===== config.mk =====
export PLATFORM = asap7
export DESIGN_NAME = mem_wb_skid_stage
export DESIGN_NICKNAME = d
export VERILOG_FILES = /design/src/rtl/mem_wb_skid_stage_pkg.sv /design/src/rtl/mem_wb_skid_stage_pipe_entry_reg.sv /design/src/rtl/mem_wb_skid_stage.sv
export SDC_FILE = /design/constraint.sdc
export NUM_CORES = 1
export LEC_CHECK = 0
export ABC_CLOCK_PERIOD_IN_PS = 365
export BUFFER_PORTS_ARGS = -buffer_cell BUFx2_ASAP7_75t_R
export CAP_MARGIN = 15
export CORE_MARGIN = 2.5
export CORE_UTILIZATION = 40
export CORNER = BC
export CTS_BUF_LIST = BUFx8_ASAP7_75t_R
export DETAILED_ROUTE_END_ITERATION = 10
export MAX_ROUTING_LAYER = M5
export PLACE_DENSITY = 0.59
export SYNTH_ARGS = -nofsm -noshare
export SYNTH_HDL_FRONTEND = slang
export SYNTH_SLANG_ARGS = --single-unit

===== constraint.sdc =====
# times in ps, capacitances in fF
create_clock -name clock -period 365 [get_ports clock]
set_clock_uncertainty 15 [all_clocks]
set_input_delay 109.5 -clock clock [delete_from_list [all_inputs] [get_ports clock]]
set_output_delay 109.5 -clock clock [all_outputs]
set_load 2 [all_outputs]

===== src/rtl/mem_wb_skid_stage_pkg.sv =====
// Shared pipeline definitions for the MEM->WB stage.
// Control-vector bit positions and the decoded write-back control bundle.
package mem_wb_skid_stage_pkg;

   localparam int unsigned CTRL_W       = 9;

   localparam int unsigned ALUSRC_IDX   = 0;
   localparam int unsigned ALUOP0_IDX   = 1;
   localparam int unsigned ALUOP1_IDX   = 2;
   localparam int unsigned MEMTOREG_IDX = 3;
   localparam int unsigned MEMREAD_IDX  = 4;
   localparam int unsigned MEMWRITE_IDX = 5;
   localparam int unsigned REGWRITE_IDX = 6;
   localparam int unsigned BRANCH_IDX   = 7;
   localparam int unsigned JUMP_IDX     = 8;

   typedef struct packed {
      logic mem_to_reg;
      logic reg_write;
   } wb_ctrl_t;

   localparam int unsigned WB_CTRL_W = $bits(wb_ctrl_t);

   function automatic int unsigned entry_w(
      input int unsigned data_w,
      input int unsigned rd_w
   );
      return 2 * data_w + rd_w + WB_CTRL_W;
   endfunction

endpackage


===== src/rtl/mem_wb_skid_stage_pipe_entry_reg.sv =====
// One pipeline slot: a valid flag plus an opaque payload word.
// Clear wins over load; the payload only changes on load.
module pipe_entry_reg #(
   parameter int unsigned PAYLOAD_W = 8
) (
   input  logic                 clock,
   input  logic                 reset_n,
   input  logic                 load,
   input  logic                 clear,
   input  logic [PAYLOAD_W-1:0] load_payload,
   output logic                 valid,
   output logic [PAYLOAD_W-1:0] payload
);

   logic                 valid_d;
   logic                 valid_q;
   logic [PAYLOAD_W-1:0] payload_d;
   logic [PAYLOAD_W-1:0] payload_q;

   always_comb begin
      valid_d   = valid_q;
      payload_d = payload_q;
      if (load) begin
         valid_d   = 1'b1;
         payload_d = load_payload;
      end
      if (clear) begin
         valid_d = 1'b0;
      end
   end

   always_ff @(posedge clock or negedge reset_n) begin
      if (!reset_n) begin
         valid_q   <= 1'b0;
         payload_q <= '0;
      end else begin
         valid_q   <= valid_d;
         payload_q <= payload_d;
      end
   end

   assign valid   = valid_q;
   assign payload = payload_q;

endmodule


===== src/rtl/mem_wb_skid_stage.sv =====
// MEM->WB pipeline register with valid/ready flow control,
// flush, optional skid slot and write-back data selection.
module mem_wb_skid_stage #(
   parameter int unsigned DATA_W       = 32,
   parameter int unsigned RD_W         = 5,
   parameter int unsigned CTRL_W       = mem_wb_skid_stage_pkg::CTRL_W,
   parameter int unsigned MEMTOREG_IDX = mem_wb_skid_stage_pkg::MEMTOREG_IDX,
   parameter int unsigned REGWRITE_IDX = mem_wb_skid_stage_pkg::REGWRITE_IDX,
   parameter int unsigned SKID         = 1,
   parameter int unsigned ZERO_REG_WR  = 0
) (
   input  logic              clock,
   input  logic              reset_n,
   input  logic              in_valid,
   output logic              in_ready,
   input  logic [DATA_W-1:0] in_result,
   input  logic [DATA_W-1:0] in_read_data,
   input  logic [RD_W-1:0]   in_rd,
   input  logic [0:CTRL_W-1] in_ctrl,
   input  logic              flush,
   output logic              out_valid,
   input  logic              out_ready,
   output logic [DATA_W-1:0] out_result,
   output logic [DATA_W-1:0] out_read_data,
   output logic [RD_W-1:0]   out_rd,
   output logic              out_mem_to_reg,
   output logic              out_reg_write,
   output logic [DATA_W-1:0] out_wb_data
);

   import mem_wb_skid_stage_pkg::*;

   localparam int unsigned PW = entry_w(DATA_W, RD_W);

   wb_ctrl_t        in_wb;
   logic            rd_ok;
   logic [PW-1:0]   in_payload;
   logic [PW-1:0]   main_payload;
   logic [PW-1:0]   skid_payload;
   logic [PW-1:0]   main_src;
   logic            main_valid;
   logic            skid_valid;
   logic            main_rw;
   logic            accept;
   logic            drain;
   logic            main_load;
   logic            main_clear;
   logic            main_sel_skid;
   logic            skid_load;
   logic            skid_clear;
   logic            ctrl_unused;

   // rd==0 writes are folded into the stored RegWrite bit at capture time
   assign rd_ok = (ZERO_REG_WR != 0) || (in_rd != '0);

   assign in_wb.mem_to_reg = in_ctrl[MEMTOREG_IDX];
   assign in_wb.reg_write  = in_ctrl[REGWRITE_IDX] & rd_ok;
   assign ctrl_unused      = ^in_ctrl;

   assign in_payload = {in_result, in_read_data, in_rd, in_wb};

   assign accept = in_valid & in_ready;
   assign drain  = main_valid & out_ready;

   always_comb begin
      main_load     = 1'b0;
      main_sel_skid = 1'b0;
      skid_load     = 1'b0;
      skid_clear    = 1'b0;
      if (SKID != 0) begin
         main_sel_skid = drain & skid_valid;
         main_load     = main_sel_skid
                       | (accept & (~main_valid | drain));
         skid_load     = accept & main_valid & ~drain;
         skid_clear    = main_sel_skid;
      end else begin
         main_load = accept;
      end
      main_clear = drain & ~main_load;
      if (flush) begin
         main_load  = 1'b0;
         skid_load  = 1'b0;
         main_clear = 1'b1;
         skid_clear = 1'b1;
      end
   end

   assign main_src = main_sel_skid ? skid_payload : in_payload;

   pipe_entry_reg #(
      .PAYLOAD_W (PW)
   ) u_main (
      .clock        (clock),
      .reset_n      (reset_n),
      .load         (main_load),
      .clear        (main_clear),
      .load_payload (main_src),
      .valid        (main_valid),
      .payload      (main_payload)
   );

   generate
      if (SKID != 0) begin : g_skid
         // in_ready comes straight from the skid flop, no comb path
         assign in_ready = ~skid_valid;

         pipe_entry_reg #(
            .PAYLOAD_W (PW)
         ) u_skid (
            .clock        (clock),
            .reset_n      (reset_n),
            .load         (skid_load),
            .clear        (skid_clear),
            .load_payload (in_payload),
            .valid        (skid_valid),
            .payload      (skid_payload)
         );
      end else begin : g_noskid
         logic skid_unused;

         assign in_ready     = ~main_valid | out_ready;
         assign skid_valid   = 1'b0;
         assign skid_payload = '0;
         assign skid_unused  = skid_load | skid_clear;
      end
   endgenerate

   assign {out_result, out_read_data, out_rd,
           out_mem_to_reg, main_rw} = main_payload;

   assign out_valid     = main_valid;
   assign out_reg_write = main_rw & main_valid;
   assign out_wb_data   = out_mem_to_reg ? out_read_data
                                         : out_result;

endmodule


==> flow_summary.ini, run 1 <==
[run_status]
status = finished clean

[finish]
syn_to_final_growth_pct = 16.5
drive_gt1_share_pct = 35.9
antenna_cells = 0
final_util_pct = 48.0
finalNetCount = 1251
stdcell_area_um2 = 142

[yosys]
syn_area_per_cell_um2 = 0.130
netlist_top_cells_area = DFFASRHQNx1 (45%), OA21x2 (15%), BUFx2 (8.0%)
yosys.area.top_type_share_pct = 44.8
yosysWarnings = 1
yosysSeqAreaShare_pct = 44.8
syn_area_um2 = 122
synth_cell_types = 21
ys_seq_elements = 144
synth_area_leader_cell = DFFASRHQNx1
netlist_instances = 940

[global_routing]
grt-busiest-layer = M2
grt_max_degree = 73
overflow = 0
grt_first_pass_wirelength_um = 4930
grtUsagem2_pct = 17.6
grtUsagem4_pct = 3.97
m3_usage_pct = 14.7
grt_pass1_vias = 8036
grt_usage_pct = 10.2

[clock_network]
cts_hold_repair.buffers = 0
clk_pin_slew_ps = 14
numCtsBuffers = 17
cts-resized-gates = 0
cts_setup_buffers = 0
htree_num_levels = 4
clock_sinks = 144
clk_path_buf_depth = 2
cts_root_buf = BUFx8
clk_latency_ps = 50
cts_tree = done

[detailed_routing]
wire_per_inst_um = 2.55
num_vias = 8919
ant_nets = 0
viasPerCell = 6.82
first_pass_iters = 4
wl_um = 3340
drtIter0Drc = 116
drc = 0

[placed_design]
hpwl_um = 2360
gp_congestion = 0.601
portBuffers = 180
pre_cts_ws_ps = 61.0
placed_cell_area_um2 = 138

[sta]
maxSlewViolCount = 0
tns_ps = 0
max_freq_ghz = 3.14
timing.hold.ws_ps = 32.9
fin_crit_ps = 318
max_slew_margin_pct = 40.0
hold_viol = 0
final-setup-viol-count = 0
worstMarginPinSlew_ps = 192
fin_crit_sh_pct = 87.1
worst_slack_ps = 47.0
rsz0062_at_grt = false

[critical_path]
startpoint_type = flop
slowest_delay_ps = 45
critPathLaunch = u_main.payload[1]
r2r_setup_slack_ps = 113
crit_end = out_wb_data[19]
cp_cell_sequence = BUFx6f > NAND2x1 > OA21x2 > BUFx2
rr_startpoint = g_skid.u_skid.valid
cp_slowest_cell = DFFASRHQNx1
crit_fanout = 46
r2r_end = u_main.payload[56]
worst-setup-path-type = flop to output port
required_ps = 241
cp-end-kind = output port
cp.arrival_ps = 193
reg2reg_depth = 5

[run]
cap_violations = 0

[die]
die_area_um2 = 504
die_w_um = 22.5
rows = 63
core_um2 = 296
dieHeight_um = 22.5
start_util_pct = 41.2
io_pins = 188

[power]
p_leak_nw = 70.6
ir_drop_uv = 4240
power.density_nw_per_um2 = 14800

[hold_path]
hold_depth = 2
min_path_type = flop to flop
[flip-flops by register name, indices dropped and copies added (netlist names)]
| name | flops |
|---|---|
| g_skid.u_skid.valid | 1 |
| u_main.payload | 71 |
| u_main.valid | 1 |
| g_skid.u_skid.payload | 71 |
[critical path: cells and delay by family, from the launching register on]
family / cells / cell delay (ps)
buf+inv: 2 / 42
simple gates: 1 / 19
compound gates: 1 / 18
flops: 1 / 45
[per-layer routing]
metal | vias to the layer above | routed length (µm)
M2 | 4995 | 1290
M6 | 0 | 0
M1 | 3323 | -
M3 | 508 | 1520
M5 | 0 | 134
M4 | 93 | 389
M7 | - | 0
[synth_stat cells]
| cell | n |
|---|---|
| NOR2x2 | 1 |
| DFFASRHQNx1 | 144 |
| AO21x1 | 72 |
| OA211x2 | 1 |
| BUFx3 | 9 |
| BUFx4f | 1 |
| BUFx6f | 1 |
| AND4x1 | 70 |
| OAI21x1 | 1 |
| OA21x2 | 176 |
| OR4x1 | 2 |
| NOR2x1 | 1 |
| NAND2x1 | 106 |
| AOI21x1 | 72 |
| OR3x1 | 1 |
| INVx2 | 2 |
| INVx1 | 143 |
| AND3x1 | 1 |
| TIEHIx1 | 1 |
| BUFx2 | 134 |
| AOI211x1 | 1 |
[layout by cell type, fill, tap and decap left out]
master         n
NOR2x2         1
OR4x2          1
TIEHIx1      144
BUFx3         21
NAND2x1      106
AO21x1        72
INVx5          1
INVx1        144
OA211x2        1
OR3x2          1
BUFx8         21
AND3x1         1
BUFx2        179
AOI21x1       72
INVx3          2
NOR2x1         1
AND4x1        70
INVx2          7
OAI21x1        1
DFFASRHQNx1  144
BUFx6f        11
AOI211x1       1
INVx4          2
OA21x2       176
OR4x1          1
[worst min-delay path by stage]
stage | start | slack (ps) | end
6_report | g_skid.u_skid.payload[17] | 33 | g_skid.u_skid.payload[17]
5_1_grt | g_skid.u_skid.payload[28] | 33 | g_skid.u_skid.payload[28]
4_1_cts | g_skid.u_skid.payload[21] | 33 | g_skid.u_skid.payload[21]
3_5_place_dp | g_skid.u_skid.payload[24] | 33 | g_skid.u_skid.payload[24]
3_3_place_gp | g_skid.u_skid.payload[46] | 32 | g_skid.u_skid.payload[46]
2_1_floorplan | g_skid.u_skid.payload[61] | 32 | g_skid.u_skid.payload[61]
[cells by family after synthesis]
family | Yosys count | synth area share (%)
AOI/OAI and AO/OA | 323 | 27.1
buffers and inverters | 290 | 14.1
and+or+nand+nor | 182 | 14.0
DFF | 144 | 44.8
other | 1 | 0.0359
[report_power, final]
group	switching, mW	internal, mW	total [mW]
Sequential	0.109	0.749	0.858
Clock	0.236	0.271	0.507
Combinational	0.364	0.368	0.732
Total	0.709	1.39	2.10
[cell type report]
type | count | area [µm²]
Inverter | 145 | 6.37
Clock inverter | 11 | 0.758
Tap cell | 126 | 3.67
Clock buffer | 21 | 3.67
Fill cell | 1696 | 154
Multi-Input combinational cell | 505 | 50.1
Sequential cell | 144 | 54.6
Tie cell | 144 | 6.30
Timing Repair Buffer | 211 | 16.5
[through the flow]
step | instances | total power [mW]
6_report | 1307 | 2.10
5_1_grt | 1307 | 2.17
4_1_cts | 1307 | 2.11
3_5_place_dp | 1275 | 1.61
3_3_place_gp | 1275 | 1.60
2_1_floorplan | 1083 | 1.45
Note: power is estimated with default switching activity, not from simulation.
==> run 2: changes to the inputs <==
==> constraint.sdc (replaced) <==
# times in ps, capacitances in fF
create_clock -name clock -period 365 [get_ports clock]
set_clock_uncertainty 15 [all_clocks]
set_input_delay 0 -clock clock [delete_from_list [all_inputs] [get_ports clock]]
set_output_delay 0 -clock clock [all_outputs]
set_load 2 [all_outputs]
==> run 2 against run 1 <==
Sequential cell count unchanged. Maximum frequency is 0.65% higher. Die area unchanged. Sequential share of layout area decreased by 6.1 points. Non-clock buffer count increased by 365. Register-to-register slack lost 64 ps. Global-route usage up 0.40 points. Cell area is 19% higher. Via count up 19%. Final cell count increased by 28%. Power up 8.1%. First-iteration DRC count increased by 63%. Highest routed layer unchanged.
==> flow_summary.ini, run 2 (synthesized netlist as in run 1, its figures left out) <==
[sta]
fin_crit_ps = 316
final-setup-viol-count = 0
worst_slack_ps = 49.0
max_slew_margin_pct = 35.6
rsz0062_at_grt = false
tns_ps = 0
worstMarginPinSlew_ps = 206
max_freq_ghz = 3.17
hold_viol = 0
fin_crit_sh_pct = 86.6
maxSlewViolCount = 0

[detailed_routing]
first_pass_iters = 4
num_vias = 10700
drtIter0Drc = 189
m4_length_um = 379
wire_per_inst_um = 2.15
wl_um = 3590
drc = 0
ant_nets = 0
wl_m3_um = 1730
m2Wirelength_um = 1360
viasPerCell = 6.38

[critical_path]
cp_top_family = simple AND/OR/NAND/NOR gates
cp_common_cell = NAND2x1
worst-setup-path-type = flop to flop
cp.arrival_ps = 334
r2r_end = g_skid.u_skid.payload[30]
cp_slowest_cell = DFFASRHQNx1
startpoint_type = flop
crit_fanout = 78
required_ps = 383
cp_cell_sequence = NAND2x1 > OR4x2 > BUFx24 > NAND2x1 > OA21x2 > BUFx2
rr_startpoint = g_skid.u_skid.valid
crit_buf_inv = 2
reg2reg_depth = 6
slowest_delay_ps = 59
critPathLaunch = g_skid.u_skid.valid
cp-end-kind = flop
r2r_setup_slack_ps = 49

[placed_design]
gp_congestion = 0.617
hpwl_um = 2250
pre_cts_ws_ps = 116
portBuffers = 180

[global_routing]
grt_pass1_vias = 9407
grt_usage_pct = 10.6
overflow = 0
grt_first_pass_wirelength_um = 5270
grt_max_degree = 79

[finish]
syn_to_final_growth_pct = 38.2
mostFrequentLayoutCells = BUFx2 (558), OA21x2 (176), DFFASRHQNx1 (144), TIEHIx1 (144), INVx1 (143)
fillers = 1699
drive_gt1_share_pct = 51.1
ff_latch_area_um2 = 54.6
final_util_pct = 57.0
finalNetCount = 1616
antenna_cells = 0
final_common_cell = BUFx2
multi_input_area_um2 = 50.1

[hold_path]
hp-start = in_rd[4]
hold_depth = 7
holdPathEnd = u_main.payload[6]
min_path_type = input pin to flop

[clock_network]
clk_path_buf_depth = 2
clk_pin_slew_ps = 13
cts-resized-gates = 0
cts_tree = done
clk_latency_ps = 50
cts_root_buf = BUFx8
numCtsBuffers = 17
htree_num_levels = 4
clock_sinks = 144

[die]
rows = 63
die_w_um = 22.5
dieHeight_um = 22.5
io_pins = 188
start_util_pct = 41.2
die_area_um2 = 504
core_um2 = 296

[power]
seq_power_share_pct = 38.2
clock_power_share_pct = 22.6
power.density_nw_per_um2 = 13500
p_int_mw = 1.50
swShare_pct = 33.8
p_leak_nw = 87.0
switching_power_uw = 766
power_frac_comb_pct = 39.2
ir_drop_uv = 3680

[run_status]
status = finished clean

[run]
cap_violations = 0
## run 2: changes by cell type in the layout (fill, tap and decap cells not counted)
cell    previous run  this run
BUFx2            179       558
BUFx3             21        10
BUFx6f            11         7
INVx2              7         3
INVx5              1         5
INVx3              2         4
BUFx24             0         1
BUFx8             21        20
INVx1            144       143
INVx4              2         1
## run 2: worst max path at each step
stage                                endpoint  slack [ps]  cells past startpoint
detailed placement  g_skid.u_skid.payload[22]         116                      5
floorplan           g_skid.u_skid.payload[61]         161                      7
global route        g_skid.u_skid.payload[30]          34                      6
finish              g_skid.u_skid.payload[30]          49                      6
global placement    g_skid.u_skid.payload[23]         118                      5
CTS                 g_skid.u_skid.payload[27]          95                      6
## run 2: per-stage QoR
stage          hold slack, ps  power (mW)  std cells  area [µm²]
4_1_cts                 -40.6        2.24       1551         160
5_1_grt                 0.640        2.34       1671         169
2_1_floorplan           -31.9        1.45       1083         128
3_5_place_dp            -6.29        1.61       1261         136
6_report                 1.58        2.27       1671         169
3_3_place_gp            -5.98        1.60       1261         136
## run 2: worst min-delay path: cells and delay by family
family          cells  cell delay (ps)
compound gates      2               20
buf+inv             5               56
## run 2: layout make-up
| class | instances | share of cell area (%) |
|---|---|---|
| clock inverters | 11 | 0.562 |
| tie cells | 144 | 3.74 |
| flip-flops and latches | 144 | 32.4 |
| repair buffers | 576 | 25.5 |
| clock buffers | 20 | 2.08 |
| inverters | 145 | 3.78 |
| well taps | 126 | 2.18 |
| multi-input cells | 505 | 29.7 |
## run 2: metal layers
layer / up-vias / global-route usage [%] / part of all wire, %
M4: 94 / 3.44 / 11
M2: 5903 / 18.1 / 38
M6: 0 / - / 0
M1: 4052 / - / -
M5: 0 / 2.26 / 3.3
M7: - / - / 0
M3: 605 / 16.0 / 48
## run 2: power by group through the flow
stage               Clock [mW]  Combinational, mW  Sequential (mW)
finish                   0.513              0.888            0.866
global route             0.536              0.930            0.876
CTS                      0.519              0.859            0.866
detailed placement           0              0.730            0.878
global placement             0              0.727            0.877
floorplan                    0              0.596            0.854
## run 2: repair_timing
action                    in CTS  in global routing
hold buffers                 259                120
setup buffers                  0                  0
hold endpoints to repair     202                166
==> run 3: changes to the inputs <==
--- a/config.mk
+++ b/config.mk
@@ -14,7 +14,7 @@
 export CTS_BUF_LIST = BUFx8_ASAP7_75t_R
 export DETAILED_ROUTE_END_ITERATION = 10
 export MAX_ROUTING_LAYER = M5
-export PLACE_DENSITY = 0.59
+export PLACE_DENSITY = 0.69
 export SYNTH_ARGS = -nofsm -noshare
 export SYNTH_HDL_FRONTEND = slang
 export SYNTH_SLANG_ARGS = --single-unit
==> run 3 against run 2 <==
Worst hold slack better by 0.20 ps. Non-clock buffer count up 1. Wire length decreased by 0.11%. First-iteration DRC count up 14%. Register-to-register slack better by 19 ps. Via count is 1.3% higher. Worst setup slack gained 19 ps. Final cell count hardly changed. Count of clock-buffer cells in the layout decreased by 3. Largest cell class unchanged. Sequential cell count stayed put. Clock power shrank 5.8%. Maximum frequency rose by 6.5%.
==> flow_summary.ini, run 3 (synthesized netlist as in run 1, its figures left out) <==
[finish]
mostFrequentLayoutCells = BUFx2 (558), OA21x2 (176), INVx1 (144), DFFASRHQNx1 (144), TIEHIx1 (144)
drive_gt1_share_pct = 51.0
stdcell_count = 1672
fillers = 1577
antenna_cells = 0
finalNetCount = 1617
final_common_cell = BUFx2
syn_to_final_growth_pct = 37.8

[detailed_routing]
drc = 0
drtIter0Drc = 215
first_pass_iters = 4
wire_per_inst_um = 2.14
wl_um = 3580
ant_nets = 0
viasPerCell = 6.45
num_vias = 10800

[power]
power.density_nw_per_um2 = 13300
fin_total_pwr_mw = 2.24
p_leak_nw = 86.0
ir_drop_uv = 3960

[critical_path]
crit_fanout = 72
cp_cell_sequence = OA21x2 > BUFx3 > OA21x2 > AOI21x1
cp-end-kind = flop
rr_startpoint = u_main.valid
cp_slowest_cell = DFFASRHQNx1
slowest_delay_ps = 63
r2r_setup_slack_ps = 68
crit_end = u_main.payload[51]
cp_common_cell = OA21x2
reg2reg_depth = 4
startpoint_type = flop
critPathLaunch = u_main.valid
required_ps = 383
r2r_end = u_main.payload[51]
worst-setup-path-type = flop to flop
cp.arrival_ps = 315

[placed_design]
placedCellCount = 1262
gp_congestion = 0.632
hpwl_um = 2280
portBuffers = 180

[die]
die_w_um = 22.5
die_area_um2 = 504
dieHeight_um = 22.5
io_pins = 188
start_util_pct = 41.2
rows = 63
core_um2 = 296

[sta]
hold_viol = 0
worstMarginPinSlew_ps = 266
max_freq_ghz = 3.37
fin_crit_ps = 297
maxSlewViolCount = 0
tns_ps = 0
rsz0062_at_grt = false
max_slew_margin_pct = 16.8
fin_crit_sh_pct = 81.2
final-setup-viol-count = 0
timing.hold.ws_ps = 1.78

[hold_path]
min_path_type = input pin to async pin

[global_routing]
grt_max_degree = 73
grt_usage_pct = 10.6
grt_first_pass_wirelength_um = 5280
grt_pass1_vias = 9376
overflow = 0

[clock_network]
htree_num_levels = 4
clk_latency_ps = 49
numCtsBuffers = 17
clock_sinks = 144
clk_path_buf_depth = 2
clk_pin_slew_ps = 13
cts_root_buf = BUFx8
cts_tree = done

[run_status]
status = finished clean

[run]
cap_violations = 0
[run 3: cell types whose count changed in the layout (fill, tap and decap cells not counted)]
cell | before | now
BUFx6f | 7 | 5
INVx5 | 5 | 6
BUFx24 | 1 | 0
BUFx3 | 10 | 13
BUFx8 | 20 | 17
BUFx16f | 0 | 1
INVx2 | 3 | 4
INVx1 | 143 | 144
[run 3: where the power goes]
| group | internal [mW] | switching [mW] | total [mW] | leakage [nW] |
|---|---|---|---|---|
| sequential | 0.749 | 0.122 | 0.871 | 17.9 |
| combinational | 0.486 | 0.400 | 0.887 | 64.7 |
| clock | 0.232 | 0.252 | 0.483 | 3.42 |
[run 3: repair_timing]
item	4_1_cts	5_1_grt
resized for setup	0	0
setup buffers	0	0
hold buffers	260	119
hold endpoints to repair	288	111
[run 3: cell type report]
cell class	instances	area, µm²	share of cell area [%]
well taps	126	3.67	2.19
repair buffers	577	42.9	25.5
tie cells	144	6.30	3.75
multi-input cells	505	50.1	29.8
clock inverters	14	1.15	0.685
flip-flops and latches	144	54.6	32.5
clock buffers	17	2.97	1.77
inverters	145	6.37	3.79
[run 3: how the worst min path moves through the flow]
stage	from	depth (start not counted)	to
CTS	in_ctrl[6]	4	u_main.payload[0]
detailed placement	reset_n	1	g_skid.u_skid.payload[60]
floorplan	reset_n	0	g_skid.u_skid.payload[0]
global placement	flush	2	u_main.valid
finish	reset_n	6	g_skid.u_skid.payload[60]
global route	in_read_data[18]	7	u_main.payload[25]
[run 3: metal layers]
| metal | GRT usage (%) | vias up | wire [µm] |
|---|---|---|---|
| M4 | 3.80 | 86 | 417 |
| M3 | 16.4 | 700 | 1760 |
| M1 | - | 4054 | - |
| M2 | 17.5 | 5951 | 1280 |
| M5 | 1.96 | 0 | 119 |
| M7 | - | - | 0 |
| M6 | - | 0 | 0 |
[run 3: critical path, delay by kind of cell (launching register included)]
family	cells	cell delay (ps)
AOI/OAI and AO/OA	3	89
DFF	1	63
buffers and inverters	1	39
[run 3: stage by stage]
step	instance area (µm²)	setup WS (ps)	utilization [%]
finish	168	68.5	56.8
global route	168	78.6	56.8
floorplan	128	161	-
detailed placement	136	121	46.1
CTS	159	101	53.9
global placement	136	122	46.0
